File: src/rtl/i2c_pkg.sv
// Shared types and constants for the I2C slave front-end.
// Holds the FSM state encoding, the default device address and the ACK/NACK line levels.
package i2c_pkg;

    localparam logic [6:0] DEFAULT_SLAVE_ADDR = 7'h50;
    localparam logic       ACK                = 1'b0;
    localparam logic       NACK               = 1'b1;

    typedef enum logic [3:0] {
        ST_IDLE,
        ST_DEV_ADDR,
        ST_ACK_DEV,
        ST_REG_ADDR,
        ST_ACK_REG,
        ST_WR_LSB,
        ST_ACK_LSB,
        ST_WR_MSB,
        ST_ACK_MSB,
        ST_RD_LSB,
        ST_MACK_LSB,
        ST_RD_MSB,
        ST_MACK_MSB,
        ST_WAIT_STOP
    } i2c_state_t;

    // States in which the slave shifts a byte in from the master.
    function automatic logic is_rx_state(input i2c_state_t s);
        return (s == ST_DEV_ADDR) || (s == ST_REG_ADDR) ||
               (s == ST_WR_LSB)   || (s == ST_WR_MSB);
    endfunction

endpackage

File: src/rtl/i2c_bus_sync.sv
// Brings SCL/SDA into the CLK domain through 2-flop synchronizers and
// derives SCL edges plus START/STOP bus conditions from the synchronized lines.
module i2c_bus_sync (
    input  logic CLK,
    input  logic Reset,
    input  logic SCL,
    input  logic iSDA,
    output logic scl_rise,
    output logic scl_fall,
    output logic start_det,
    output logic stop_det,
    output logic sda_s
);

    logic r_scl_meta;
    logic r_scl_sync;
    logic r_scl_prev;
    logic r_sda_meta;
    logic r_sda_sync;
    logic r_sda_prev;

    // NOTE: these flops reset to 1 (idle bus level) so leaving reset never
    // fabricates an edge, START or STOP.
    always_ff @(posedge CLK or negedge Reset) begin
        if (!Reset) begin
            r_scl_meta <= 1'b1;
            r_scl_sync <= 1'b1;
            r_scl_prev <= 1'b1;
            r_sda_meta <= 1'b1;
            r_sda_sync <= 1'b1;
            r_sda_prev <= 1'b1;
        end else begin
            r_scl_meta <= SCL;
            r_scl_sync <= r_scl_meta;
            r_scl_prev <= r_scl_sync;
            r_sda_meta <= iSDA;
            r_sda_sync <= r_sda_meta;
            r_sda_prev <= r_sda_sync;
        end
    end

    assign scl_rise  =  r_scl_sync & ~r_scl_prev;
    assign scl_fall  = ~r_scl_sync &  r_scl_prev;
    assign start_det =  r_scl_sync &  r_scl_prev &  r_sda_prev & ~r_sda_sync;
    assign stop_det  =  r_scl_sync &  r_scl_prev & ~r_sda_prev &  r_sda_sync;
    assign sda_s     =  r_sda_sync;

endmodule

File: src/rtl/i2c_module.sv
// I2C slave bridging an external master to a 16-bit register file:
// decodes device/register/data bytes, issues one-cycle req strobes and serializes reads.
module i2c_module
    import i2c_pkg::*;
#(
    parameter logic [6:0] SLAVE_ADDR = DEFAULT_SLAVE_ADDR
) (
    input  logic        CLK,
    input  logic        Reset,
    input  logic        SCL,
    input  logic        iSDA,
    output logic        oSDA,
    output logic [7:0]  ADDR,
    output logic [15:0] WR_DATA,
    input  logic [15:0] RD_DATA,
    output logic        RNW,
    output logic        req,
    output logic        goodCRC
);

    logic w_scl_rise;
    logic w_scl_fall;
    logic w_start_det;
    logic w_stop_det;
    logic w_sda_s;

    i2c_state_t  r_state;
    i2c_state_t  w_next_state;

    logic [7:0]  r_shift;
    logic [3:0]  r_bit_cnt;
    logic [7:0]  r_lsb;
    logic [7:0]  r_tx;
    logic [15:0] r_rd_data;
    logic        r_rd_pend;
    logic        r_mack;
    logic        r_osda;
    logic [7:0]  r_addr;
    logic [15:0] r_wr_data;
    logic        r_rnw;
    logic        r_req;
    logic        r_good;

    logic        w_byte_done;
    logic        w_addr_match;
    logic        w_read_sel;

    i2c_bus_sync u_bus_sync (
        .CLK       (CLK),
        .Reset     (Reset),
        .SCL       (SCL),
        .iSDA      (iSDA),
        .scl_rise  (w_scl_rise),
        .scl_fall  (w_scl_fall),
        .start_det (w_start_det),
        .stop_det  (w_stop_det),
        .sda_s     (w_sda_s)
    );

    assign w_byte_done  = (r_bit_cnt == 4'd8);
    assign w_addr_match = (r_shift[7:1] == SLAVE_ADDR);
    assign w_read_sel   = r_shift[0];

    always_ff @(posedge CLK or negedge Reset) begin
        if (!Reset) begin
            r_state <= ST_IDLE;
        end else begin
            r_state <= w_next_state;
        end
    end

    // A byte is complete on the falling SCL edge after its 8th rising edge;
    // each ACK slot is left on the falling edge that ends it.
    always_comb begin
        // NOTE: hold-current default first so no path through the case infers a latch.
        w_next_state = r_state;
        if (w_stop_det) begin
            w_next_state = ST_IDLE;
        end else if (w_start_det) begin
            w_next_state = ST_DEV_ADDR;
        end else begin
            case (r_state)
                ST_IDLE:      w_next_state = ST_IDLE;
                ST_DEV_ADDR:  if (w_scl_fall && w_byte_done)
                                  w_next_state = w_addr_match ? ST_ACK_DEV : ST_WAIT_STOP;
                ST_ACK_DEV:   if (w_scl_fall)
                                  w_next_state = w_read_sel ? ST_RD_LSB : ST_REG_ADDR;
                ST_REG_ADDR:  if (w_scl_fall && w_byte_done) w_next_state = ST_ACK_REG;
                ST_ACK_REG:   if (w_scl_fall) w_next_state = ST_WR_LSB;
                ST_WR_LSB:    if (w_scl_fall && w_byte_done) w_next_state = ST_ACK_LSB;
                ST_ACK_LSB:   if (w_scl_fall) w_next_state = ST_WR_MSB;
                ST_WR_MSB:    if (w_scl_fall && w_byte_done) w_next_state = ST_ACK_MSB;
                ST_ACK_MSB:   if (w_scl_fall) w_next_state = ST_WAIT_STOP;
                ST_RD_LSB:    if (w_scl_fall && w_byte_done) w_next_state = ST_MACK_LSB;
                ST_MACK_LSB:  if (w_scl_fall)
                                  w_next_state = (r_mack == ACK) ? ST_RD_MSB : ST_WAIT_STOP;
                ST_RD_MSB:    if (w_scl_fall && w_byte_done) w_next_state = ST_MACK_MSB;
                ST_MACK_MSB:  if (w_scl_fall) w_next_state = ST_WAIT_STOP;
                ST_WAIT_STOP: w_next_state = ST_WAIT_STOP;
                default:      w_next_state = ST_IDLE;
            endcase
        end
    end

    always_ff @(posedge CLK or negedge Reset) begin
        if (!Reset) begin
            r_shift   <= '0;
            r_bit_cnt <= '0;
            r_lsb     <= '0;
            r_tx      <= '0;
            r_rd_data <= '0;
            r_rd_pend <= 1'b0;
            r_mack    <= NACK;
            r_osda    <= NACK;
            r_addr    <= '0;
            r_wr_data <= '0;
            r_rnw     <= 1'b1;
            r_req     <= 1'b0;
            r_good    <= 1'b0;
        end else begin
            r_req     <= 1'b0;
            r_good    <= 1'b0;
            // Register-file read data is captured two cycles after a read req.
            r_rd_pend <= r_req & r_rnw;
            if (r_rd_pend) begin
                r_rd_data <= RD_DATA;
            end

            if (w_stop_det || w_start_det) begin
                r_bit_cnt <= '0;
                r_osda    <= NACK;
            end else if (is_rx_state(r_state)) begin
                if (w_scl_rise) begin
                    r_shift   <= {r_shift[6:0], w_sda_s};
                    r_bit_cnt <= r_bit_cnt + 4'd1;
                end else if (w_scl_fall && w_byte_done) begin
                    r_bit_cnt <= '0;
                    r_osda    <= (r_state == ST_DEV_ADDR && !w_addr_match) ? NACK : ACK;
                    if (r_state == ST_REG_ADDR) r_addr <= r_shift;
                    if (r_state == ST_WR_LSB)   r_lsb  <= r_shift;
                end
            end else begin
                case (r_state)
                    ST_ACK_DEV: begin
                        if (w_scl_rise && w_read_sel) begin
                            r_rnw <= 1'b1;
                            r_req <= 1'b1;
                        end else if (w_scl_fall) begin
                            if (w_read_sel) begin
                                r_osda <= r_rd_data[7];
                                r_tx   <= {r_rd_data[6:0], 1'b0};
                            end else begin
                                r_osda <= NACK;
                            end
                        end
                    end
                    ST_ACK_REG, ST_ACK_LSB: begin
                        if (w_scl_fall) r_osda <= NACK;
                    end
                    ST_ACK_MSB: begin
                        if (w_scl_rise) begin
                            r_wr_data <= {r_shift, r_lsb};
                            r_rnw     <= 1'b0;
                            r_req     <= 1'b1;
                            r_good    <= 1'b1;
                        end else if (w_scl_fall) begin
                            r_osda <= NACK;
                        end
                    end
                    ST_RD_LSB, ST_RD_MSB: begin
                        if (w_scl_rise) begin
                            r_bit_cnt <= r_bit_cnt + 4'd1;
                        end else if (w_scl_fall) begin
                            if (w_byte_done) begin
                                r_bit_cnt <= '0;
                                r_osda    <= NACK;
                            end else begin
                                r_osda <= r_tx[7];
                                r_tx   <= {r_tx[6:0], 1'b0};
                            end
                        end
                    end
                    ST_MACK_LSB: begin
                        if (w_scl_rise) begin
                            r_mack <= w_sda_s;
                        end else if (w_scl_fall && r_mack == ACK) begin
                            r_osda <= r_rd_data[15];
                            r_tx   <= {r_rd_data[14:8], 1'b0};
                        end
                    end
                    ST_MACK_MSB: begin
                        if (w_scl_rise && w_sda_s == NACK) r_good <= 1'b1;
                    end
                    default: begin
                        r_bit_cnt <= '0;
                        r_osda    <= NACK;
                    end
                endcase
            end
        end
    end

    assign oSDA    = r_osda;
    assign ADDR    = r_addr;
    assign WR_DATA = r_wr_data;
    assign RNW     = r_rnw;
    assign req     = r_req;
    assign goodCRC = r_good;

endmodule

File: config.mk
export PLATFORM = asap7
export DESIGN_NAME = i2c_module
export DESIGN_NICKNAME = d
export VERILOG_FILES = /design/src/rtl/i2c_pkg.sv /design/src/rtl/i2c_bus_sync.sv /design/src/rtl/i2c_module.sv
export SDC_FILE = /design/constraint.sdc
export NUM_CORES = 1
export LEC_CHECK = 0
export BUFFER_PORTS_ARGS = -buffer_cell BUFx4_ASAP7_75t_R
export CORE_ASPECT_RATIO = 1.1
export CORE_MARGIN = 3
export CORE_UTILIZATION = 36
export CORNER = TC
export DETAILED_ROUTE_END_ITERATION = 7
export GPL_ROUTABILITY_DRIVEN = 0
export PLACE_DENSITY_LB_ADDON = 0.25
export SYNTH_ARGS = -nofsm -noshare
export SYNTH_HDL_FRONTEND = slang
export SYNTH_SLANG_ARGS = --single-unit
File: constraint.sdc
# times in ps, capacitances in fF
create_clock -name CLK -period 531 [get_ports CLK]
set_clock_uncertainty 15 [all_clocks]
set_input_delay 53.1 -clock CLK [delete_from_list [all_inputs] [get_ports CLK]]
set_output_delay 53.1 -clock CLK [all_outputs]
set_load 2 [all_outputs]
== Word-level counts from Yosys, hierarchy flattened ==
Index checks and enable logic that the tools add are counted.
Word-level totals
  input bits: 20
  bits in read-only memories: 0
  bits in writable memories: 0
  memories: 0
  latch bits: 0
  flip-flop bits (word level): 84
  output and inout bits: 28
Operators by class
  mux-type cells: 62
  $mul: 0
  div/mod/pow operators: 0
  reduce and logical (&&, ||, !) cells: 26
  shifts and indexed selects: 0
  bitwise logic cells: 16
  magnitude comparators: 0
  eq/ne operators: 50
  add/sub/neg operators: 1
Operators with widths (number)
  4-bit two-way mux: 22
  8-bit two-way mux: 8
  4-bit != test, second input constant: 15
  4-bit case mux with 12 select lines: 1
  4-bit equality test, second input constant: 7
  1-bit two-way mux: 24
  8-bit case mux with 3 select lines: 1
  11-bit AND reduction: 2
  2-bit != test, second input constant: 10
  3-bit != test, second input constant: 6
  4-bit by 3-bit equality test with 1-bit output, second input constant: 4
  5-bit AND reduction: 3
  4-bit AND reduction: 3
  5-bit != test, second input constant: 2
  10-bit AND reduction: 1
  1-bit AND: 8
  4-bit by 2-bit equality test with 1-bit output, second input constant: 2
  1-bit NOT: 8
  4-bit case mux with 2 select lines: 1
  7-bit equality test, second input constant: 1
  1-bit case mux with 2 select lines: 3
  1-bit case mux with 6 select lines: 1
  2-bit OR reduction: 3
  6-bit OR reduction: 1
  other kinds (11): 18

== Longest topological paths before layout ==
Gate-level depths: netlist of run 1.
  depth after elaboration: 8
  mapped depth: 9
  gate-level depth less buffers: 6

== By module ==
A second synthesis of run 1 with hierarchy kept.
Second synthesis, totals
  cells, all modules: 417
  area total of the unflattened synthesis: 62.300 µm²
By module, submodules not included
  i2c_module: cells each 400, area each 59.268 µm², sequential area each 29.189 µm², times used 1
  i2c_bus_sync: cells each 17, area each 3.033 µm², sequential area each 2.274 µm², times used 1

== Worst setup path before layout of run 1 ==
Ideal clock, no wire load.
  path type: register to register
  start point: register u_bus_sync.r_scl_sync
  end point: register r_lsb[5]
  path slack: 229.7 ps
  period minus slack after synthesis: 301.3 ps
  stages on the path, launching flop included: 8
  arrival time: 267.4 ps
  setup time: 18.8 ps
  cell sequence: DFFASRHQNx1 -> INVx4 -> OR5x1 -> OR2x2 -> OR3x1 -> BUFx6f -> NAND2x1 -> OA21x2
On the way
  word-level cells in the longest chain between the ends: 6
  elaborated cells on any way between the ends: 13
  classes of those cells: bitwise (10); reduce/logical (3)
RTL lines
  from (decl): line i2c_bus_sync.sv:16  | logic r_scl_sync;
  from (signal assigned): line i2c_bus_sync.sv:34  | r_scl_sync <= r_scl_meta;
  1-bit AND: line i2c_bus_sync.sv:44, i2c_bus_sync.sv:45
  1-bit AND (on tied branches) (2 in a row): line i2c_bus_sync.sv:45, i2c_bus_sync.sv:44
  1-bit logical OR: line i2c_module.sv:129  | if (w_stop_det || w_start_det) begin
  1-bit NOT (no source line)
  5-bit AND reduction (no source line) (*)
  to (signal assigned): line i2c_module.sv:140  | if (r_state == ST_WR_LSB) r_lsb <= r_shift;
  to (decl): line i2c_module.sv:32  | logic [7:0] r_lsb;
Mark *: on every way between the ends. The rest lies on a longest branch, timed or not.
A chain may end at the register's enable or synchronous reset.

== Final worst setup path of run 1 ==
  start point: register r_state[3]
  end point: register r_state[1]
On the way
  word-level cells in the longest chain between the ends: 5
  elaborated cells on any way between the ends: 29
  classes of those cells: eq/ne (24); mux (3); reduce/logical (2)
RTL lines
  from (decl): line i2c_module.sv:27  | i2c_state_t r_state;
  from (signal assigned): line i2c_module.sv:68  | r_state <= w_next_state;
  4-bit equality test: line i2c_module.sv:82  | case (r_state)
  2-bit OR reduction (no source line)
  4-bit case mux with 12 select lines: line i2c_module.sv:82
  4-bit two-way mux: line i2c_module.sv:79  | end else if (w_start_det) begin
  4-bit two-way mux: line i2c_module.sv:77  | if (w_stop_det) begin
Parallel ways exist; a longest one is shown, timed or not.

==> impl_results.md, run 1 <==
- Status: completed
- Final Max Slew Viols: 0
- CP required: between 500 and 600 ps
- Fin crit period: between 300 and 400 ps
- Dominant cell type by area after synthesis: DFFASRHQNx1
- Max-cap violations: 0
- Peak VDD IR: roughly 2.6 mV
- Worst Hold Class: primary input to async pin
- Final-report hold violation count: 0
- DR vias: slightly above 4,000
- Routed wire length: 1.23 mm
- Sink Count: just over 80
- Worst r2r path cells: 6
- Ant diodes: 0
- First-pass GRT wire length: 1.95 mm
- Hpwl dp: 914 um
- Yosys warnings: 1
- Post-CTS resize count: 0
- Worst path arrival time: between 400 and 500 ps
- Initial Util: 37.2%
- I/O pins: between 40 and 50
- Largest net degree at the start of global routing: 57
- Area of the die: around 360 um^2
- Pwr/cell area: about 9400 nW/um^2
- DRT Pass-1 Iters: 4
- Clock Latency Late Sink: around 65 ps
- Row count: 49
- WL/cell: 1.87 um
- P_leak: roughly 0.054 uW
- Syn_area_per_cell: 0.151 um^2
- Vias in the first global route: 3,708
- Gate Count Post-Synth: approximately 400
- CP Capture Type: flip-flop
- Post-synth top area share: 51.7%
- Fraction of layout cells with a size suffix above 1: approximately a third
- Inserted Clock Buffers: 9
- Period utilization: 67.4%
- Design area: 74.4 um^2
- Htree depth: 3
- Yosys cell types: 34
- Synthesized area: 60.9 um^2
- Routed vias/inst: 6.31
- Residual DRC: 0
- Tot Pwr: 697 uW
- IO buf count: 47
- CP Max Fanout: 17
- Overall Global Routing Usage: 4.22%
- Sequential area share after synthesis: 51.7%
- Slew HR: roughly 43%
- Synth area leaders: DFFASRHQNx1, NAND2x1, OA21x2
- Clk root buf: BUFx4
- Final Setup Violations: 0
- Area Growth Syn to Fin: 22.2%
- Startpoint types: flip-flop
- Initial DRC count: 158
- Worst slew pin tran: 181 ps
- Total core area: around 160 um^2
- Fin util: a little under half
- Setup_tns: 0 ps
- Die height: 19.6 um
- Crit path kind: flip-flop to flip-flop
- #FFs+latches synth: 83
- Leading cell types in the layout, fill and taps excluded: DFFASRHQNx1, TIEHIx1, NAND2x1, BUFx4, INVx1
- Die W: 18.4 um
- Post-Place Cell Area: 71.2 um^2
- Setup repair after global routing missed its margin: no
- Achievable Freq: 2790 MHz
- Max clock buf depth: 2
- GRT overflow: 0
- CTS clock-pin slew for the worst setup and hold paths: 25 ps
- Final ANT Viol Nets: 0
- Final nets: 573
- TritonCTS clock tree: done
-- what timing repair did --
action | 4_1_cts | 5_1_grt
hold buffers | 21 | 0
hold endpoints to repair | 43 | 0
setup buffers | 0 | 0
-- power by group --
part           total, uW  internal [uW]  switching [uW]
registers            285            234            50.9
logic                299            151             147
clock network        114           50.8            62.7
-- worst paths after layout --
kind                                    endpoint             startpoint  slack [ps]
max in group asynchronous             r_state[1]                  Reset         384
min                                  WR_DATA[10]                  Reset           2
min reg2reg                u_bus_sync.r_scl_sync  u_bus_sync.r_scl_meta          29
max reg2reg                           r_state[1]             r_state[3]         173
min in group CLK                    r_rd_data[7]             RD_DATA[7]          12
max                                   r_state[1]             r_state[3]         173
-- layout make-up --
cell class	instances	area (um^2)
clock buffers	13	1.44
repair buffers	73	6.77
well taps	98	2.86
inverters	46	2.08
multi-input cells	257	25.9
fillers	851	89.2
flip-flops and latches	83	31.5
tie cells	83	3.63
clock inverters	3	0.248
-- registers in the layout, summed over array words and instances (netlist names), 4 cells and up --
| signal | cells |
|---|---|
| ADDR | 8 |
| WR_DATA | 16 |
| r_bit_cnt | 4 |
| r_lsb | 8 |
| r_rd_data | 16 |
| r_shift | 8 |
| r_state | 4 |
| r_tx | 7 |
-- worst max-delay path, cell delays in order, from the launching register on --
cell	delay [ps]
DFFASRHQNx1	117
INVx3	41
OA21x2	33
AND4x2	41
AOI21x1	28
OA211x2	51
OR2x2	23
-- cell usage after synthesis --
| cell type | number |
|---|---|
| AOI22x1 | 1 |
| OR2x2 | 12 |
| INVx4 | 1 |
| OA21x2 | 35 |
| OR4x1 | 4 |
| BUFx6f | 2 |
| INVx3 | 1 |
| AND4x1 | 2 |
| BUFx2 | 11 |
| INVx1 | 44 |
| OR3x1 | 13 |
| XNOR2x2 | 1 |
| AND5x1 | 2 |
| AO33x2 | 2 |
| AO32x1 | 3 |
| XOR2x2 | 1 |
| BUFx4f | 2 |
| OA221x2 | 1 |
| DFFASRHQNx1 | 83 |
| AND3x1 | 16 |
| BUFx3 | 1 |
| NAND2x1 | 56 |
| AND2x2 | 18 |
| OA22x2 | 6 |
| OR5x1 | 2 |
| AO21x1 | 17 |
| AOI21x1 | 24 |
| TIEHIx1 | 1 |
| OAI21x1 | 17 |
| OA211x2 | 12 |
| AND4x2 | 2 |
| NOR2x1 | 7 |
| AO221x1 | 2 |
| NAND2x2 | 1 |
-- metal layers --
metal	global-route usage, %	share of wire, %	wire, um
M2	9.42	39	476
M3	8.04	49	602
M4	1.44	8.1	99
M5	1.71	3.8	47
M6	0	0	0
M7	0	0	0
-- per-stage QoR --
| step | hold slack [ps] | instances | worst slack (ps) |
|---|---|---|---|
| floorplan | 11.4 | 485 | 230 |
| global placement | 32.0 | 619 | 183 |
| detailed placement | 32.4 | 619 | 181 |
| CTS | 8.89 | 656 | 177 |
| global route | 3.63 | 656 | 163 |
| finish | 1.56 | 656 | 173 |
-- logic make-up after synthesis --
family | Yosys count | share of synthesized area (%)
AND/OR/NAND/NOR | 135 | 19.9
AO/OA/AOI/OAI | 120 | 22.1
flip-flops | 83 | 51.7
buffers and inverters | 62 | 5.75
XOR/XNOR | 2 | 0.527
other | 1 | 0.0718
Power figures use the tool's default switching activity.
==> inputs of run 2 (changes only) <==
==> constraint.sdc (replaced) <==
# times in ps, capacitances in fF
create_clock -name CLK -period 370 [get_ports CLK]
set_clock_uncertainty 15 [all_clocks]
set_input_delay 37 -clock CLK [delete_from_list [all_inputs] [get_ports CLK]]
set_output_delay 37 -clock CLK [all_outputs]
set_load 2 [all_outputs]
==> run 2 against run 1 <==
Register-to-register slack worse by 140 ps. Total power up 45%. First-iteration DRC count down 25%. Utilization up 1.1 points. Wire length unchanged. Clock power up 42%. Die area unchanged.
==> impl_results.md, run 2 (synthesis gave the netlist of run 1 again) <==
- Vias in the first global route: 3,951 (+6.6%)
- Status: completed
- Clk root buf: BUFx4
- P_leak: 0.0561 uW (+3.6%)
- WL/cell: 1.81 um (-3.4%)
- Slew HR: 43.1% (-0.20 points)
- Row count: 49 (unchanged)
- Period utilization: 90.0% (+23 points)
- CP Max Fanout: 11 (-6)
- GRT overflow: 0 (unchanged)
- Final Setup Violations: 0 (unchanged)
- Max clock buf depth: 2 (unchanged)
- I/O pins: 48 (unchanged)
- CP Cell Sequence: INVx4 > OR5x1 > OR2x2 > OR3x1 > NAND2x1 > OA21x2
- Hold_ws: 9.97 ps (+8.41 ps)
- M3 WL: 600 um (-0.33%)
- Hpwl dp: 911 um (-0.33%)
- Pwr/cell area: 13,300 nW/um^2 (+41%)
- Initial DRC count: 119 (-25%)
- Worst Hold Class: primary input to async pin
- FILL cells: 859 (+0.94%)
- Critical Path Slowest Stage Cell: DFFASRHQNx1
- Crit path kind: flip-flop to flip-flop
- Final ANT Viol Nets: 0 (unchanged)
- Initial Util: 37.2% (unchanged)
- CTS clock-pin slew for the worst setup and hold paths: 26 ps (about the same)
- First-pass GRT wire length: 1.97 mm (+0.77%)
- IO buf count: 47 (unchanged)
- Setup_tns: 0 ps (unchanged)
- M2 WL: 486 um (+2.1%)
- Htree depth: 3 (unchanged)
- Final-report hold violation count: 0 (unchanged)
- Final Max Slew Viols: 0 (unchanged)
- Residual DRC: 0 (unchanged)
- Die W: 18.4 um (unchanged)
- Fraction of layout cells with a size suffix above 1: 35.3% (+2.7 points)
- Overall Global Routing Usage: 4.19% (-0.034 points)
- Worst path arrival time: 366 ps (-38 ps)
- Sink Count: 83 (unchanged)
- Area of the die: 361 um^2 (unchanged)
- Inserted Clock Buffers: 9 (unchanged)
- Routed wire length: 1.23 mm (unchanged)
- Max-cap violations: 0 (unchanged)
- CP required: 403 ps (-174 ps)
- Routed vias/inst: 6.17 (-2.2%)
- Largest net degree at the start of global routing: 67 (+18%)
- Fin crit period: 333 ps (-25.0 ps)
- Worst slew pin tran: 182 ps (+0.640 ps)
- Design area: 76.2 um^2 (+2.4%)
- DR vias: 4,192 (+1.2%)
- Achievable Freq: 3000 MHz (+7.5%)
- Ant diodes: 0 (unchanged)
- Die height: 19.6 um (unchanged)
- M4 wire len: 92 um (-7.1%)
- Startpoint types: flip-flop
- Crit path largest cell delay: 85 ps (-32 ps)
- Clock Latency Late Sink: 66 ps (about the same)
- Peak VDD IR: 3.18 mV (+21%)
- Leading cell types in the layout, fill and taps excluded: DFFASRHQNx1, TIEHIx1, NAND2x1, BUFx4, INVx1
- Final nets: 596 (+4.0%)
- Post-Place Cell Area: 71.6 um^2 (+0.57%)
- Setup repair after global routing missed its margin: no
- TritonCTS clock tree: done
- Area Growth Syn to Fin: 25.1%
- CP Capture Type: flip-flop
- Total core area: 164 um^2 (unchanged)
- DRT Pass-1 Iters: 3 (-1)
==> run 2: changes by cell type in the layout (fill, tap and decap cells not counted), sizes merged <==
cell / before / now
BUF: 86 / 109
==> run 2: timing repair <==
action                                  4_1_cts  5_1_grt
setup buffers                                 0        0
gates resized for setup                       0        0
endpoints found under the setup margin        0        0
endpoints found under the hold margin        74        3
hold buffers                                 38        2
==> run 2: layer usage <==
layer	global-route usage, %	share of wire [%]	vias to the layer above
M5	1.45	3.8	0
M2	9.17	40	2331
M1	-	-	1626
M3	8.20	49	198
M4	1.54	7.5	37
M6	0	0	0
M7	0	0	-
==> run 2: worst paths after layout <==
kind                       cells past startpoint               end             startpoint  slack, ps
min reg2reg                                    1  u_bus_sync.sda_s  u_bus_sync.r_sda_meta         28
min                                            3       WR_DATA[10]                  Reset         10
min in group CLK                               5      r_rd_data[0]             RD_DATA[0]         13
max                                            6          r_lsb[5]  u_bus_sync.r_scl_sync         37
max in group asynchronous                      4      r_bit_cnt[3]                  Reset        220
max reg2reg                                    6          r_lsb[5]  u_bus_sync.r_scl_sync         37
==> run 2: worst max-delay path: cells and delay by family (launching register included) <==
family	cells	cell delay [ps]
and+or+nand+nor	4	175
DFF	1	85
AOI/OAI and AO/OA	1	25
buffers and inverters	1	15
==> run 2: report_power, final <==
part	internal, uW	total [uW]	switching [uW]
clock	72.9	162	89.3
sequential	336	405	68.4
combinational	226	443	217
total	635	1010	374
==> run 2: cell type report <==
cell class,count,area (um^2),share of cell area (%)
clock buffers,13,1.44,1.90
tie cells,83,3.63,4.77
repair buffers,96,8.56,11.2
well taps,98,2.86,3.75
inverters,46,2.08,2.74
flip-flops and latches,83,31.5,41.3
clock inverters,3,0.248,0.325
multi-input cells,257,25.9,34.0
==> run 2: stage by stage <==
step	power (uW)	cells	setup slack, ps	utilization, %
floorplan	745	485	68.7	-
global placement	848	623	47.5	43.7
detailed placement	850	623	40.6	43.7
CTS	1020	677	37.0	46.5
global route	1050	679	29.0	46.6
finish	1010	679	36.9	46.6
==> inputs of run 3 (changes only) <==
--- a/config.mk
+++ b/config.mk
@@ -8,7 +8,7 @@
 export BUFFER_PORTS_ARGS = -buffer_cell BUFx4_ASAP7_75t_R
 export CORE_ASPECT_RATIO = 1.1
 export CORE_MARGIN = 3
-export CORE_UTILIZATION = 36
+export CORE_UTILIZATION = 40
 export CORNER = TC
 export DETAILED_ROUTE_END_ITERATION = 7
 export GPL_ROUTABILITY_DRIVEN = 0
==> run 3 against run 2 <==
Worst hold slack lost 2.6 ps. Flip-flop and latch count is the same. Non-clock buffer count shrank 1. Worst setup slack lost 2.2 ps. Global-route usage grew 0.34 points. Fmax shrank 0.67%. Largest cell class unchanged.
==> impl_results.md, run 3 (synthesis gave the netlist of run 1 again) <==
- TritonCTS clock tree: done
- I/O pins: 48 (unchanged)
- Area Growth Syn to Fin: 24.7%
- Setup_tns: 0 ps (unchanged)
- Max-cap violations: 0 (unchanged)
- Clk root buf: BUFx4
- Initial Util: 40.9% (+3.7 points)
- Clock network power share: 15.7% (-0.4 points)
- Worst path arrival time: 367 ps (about the same)
- DRT Pass-1 Iters: 4 (+1)
- Achievable Freq: 2980 MHz (-0.67%)
- Fraction of layout cells with a size suffix above 1: 35.1% (-0.22 points)
- Tot Pwr: 1010 uW (-0.28%)
- Pwr/cell area: 13,300 nW/um^2 (about the same)
- Initial DRC count: 142 (+19%)
- Worst slew pin tran: 178 ps (-4.28 ps)
- Total core area: 149 um^2 (-9.1%)
- Period utilization: 90.6% (+0.60 points)
- Sw frac: 36.9% (-0.17 points)
- M2 WL: 470 um (-3.3%)
- Die W: 17.8 um (-3.5%)
- Final-report hold violation count: 0 (unchanged)
- WL/cell: 1.82 um (+0.64%)
- CP required: 401 ps (about the same)
- Worst Hold Class: primary input to async pin
- Area of the die: 336 um^2 (-6.9%)
- Combinational power share: 44.7% (+0.8 points)
- CP Capture Type: flip-flop
- Routed wire length: 1.22 mm (-0.24%)
- Largest net degree at the start of global routing: 64 (-4.5%)
- IO buf count: 47 (unchanged)
- Clock Latency Late Sink: 65 ps (about the same)
- Peak VDD IR: 2.95 mV (-7.2%)
- Top sig layer: M5
- Sink Count: 83 (unchanged)
- P_leak: 0.0560 uW (-0.20%)
- Die height: 18.9 um (-3.6%)
- Htree depth: 3 (unchanged)
- DR vias: 4,228 (+0.86%)
- Startpoint types: flip-flop
- Row count: 47 (-4.1%)
- Residual DRC: 0 (unchanged)
- CTS clock-pin slew for the worst setup and hold paths: 23 ps (-3 ps)
- First-pass GRT wire length: 1.99 mm (+1.3%)
- Non-Filler Instances: 673 (-0.88%)
- Final Max Slew Viols: 0 (unchanged)
- Slew HR: 44.5% (+1.3 points)
- Inserted Clock Buffers: 9 (unchanged)
- Leading cell types in the layout, fill and taps excluded: DFFASRHQNx1, TIEHIx1, NAND2x1, BUFx4, INVx1
- Status: completed
- Fin crit period: 335 ps (+2.24 ps)
- GRT overflow: 0 (unchanged)
- M3 WL: 615 um (+2.5%)
- Psw: 372 uW (-0.74%)
- M4 wire len: 97 um (+5.4%)
- Overall Global Routing Usage: 4.53% (+0.34 points)
- Max clock buf depth: 2 (unchanged)
- Vias in the first global route: 3,922 (-0.73%)
- Post-CTS setup buffers: 0 (unchanged)
- Cells after DPL: 618 (-0.80%)
- Final ANT Viol Nets: 0 (unchanged)
- Final Setup Violations: 0 (unchanged)
- Crit path kind: flip-flop to flip-flop
- Routed vias/inst: 6.28 (+1.8%)
- Final nets: 595 (-0.17%)
- FILL cells: 766 (-11%)
- Setup repair after global routing missed its margin: no
- Ant diodes: 0 (unchanged)
- Int Power: 635 uW (about the same)
- Seq pwr share: 39.5% (-0.6 points)
- CP Max Fanout: 11 (unchanged)
- Hpwl dp: 900 um (-1.2%)
run 3: cell types whose count changed in the layout (fill, tap and decap cells not counted), sizes merged:
cell / change
INV: -2
run 3: cell type report:
class	instances	area, um^2	area share [%]
flip-flops and latches	83	31.5	41.4
multi-input cells	257	25.9	34.1
repair buffers	95	8.53	11.2
tie cells	83	3.63	4.78
well taps	94	2.74	3.61
inverters	46	2.08	2.75
clock buffers	14	1.52	2.00
clock inverters	1	0.0875	0.115
run 3: path summary, 6_finish.rpt:
check                                 startpoint               endpoint  slack, ps  cells after the start
max                        u_bus_sync.r_scl_sync               r_lsb[5]         35                      6
min                                        Reset                ADDR[3]          7                      3
max reg2reg                u_bus_sync.r_scl_sync               r_lsb[5]         35                      6
min reg2reg                u_bus_sync.r_scl_meta  u_bus_sync.r_scl_sync         31                      1
max in group asynchronous                  Reset          r_rd_data[10]        209                      4
min in group CLK                      RD_DATA[8]           r_rd_data[8]         14                      5
run 3: stage by stage:
step	util (%)	hold slack, ps	worst slack [ps]	cell area [um^2]
4_1_cts	51.0	0.931	35.2	75.9
6_report	51.1	7.42	34.7	75.9
3_3_place_gp	48.0	31.7	46.8	71.4
5_1_grt	51.1	8.45	26.8	75.9
2_1_floorplan	-	-4.67	68.7	64.5
3_5_place_dp	48.0	32.3	39.9	71.4
run 3: per-layer routing:
metal,track usage [%],up-vias
M1,-,1623
M2,9.78,2366
M3,8.95,204
M4,1.63,35
M5,1.73,0
M6,0,0
M7,0,-
run 3: what timing repair did:
item	in CTS	in global routing
hold buffers	39	1
setup endpoints to repair	0	0
hold endpoints to repair	71	3
resized for setup	0	0
run 3: critical path, stage by stage, from the launching register on:
cell and delay [ps]:
DFFASRHQNx1 86, INVx4 15, OR5x1 57, OR2x2 30
OR3x1 65, NAND2x1 23, OA21x2 24
run 3: power groups by stage:
| stage | clock network, uW | registers [uW] | logic, uW |
|---|---|---|---|
| 5_1_grt | 171 | 403 | 475 |
| 6_report | 158 | 398 | 451 |
| 3_5_place_dp | 0 | 406 | 445 |
| 2_1_floorplan | 0 | 393 | 352 |
| 4_1_cts | 162 | 399 | 453 |
| 3_3_place_gp | 0 | 405 | 442 |
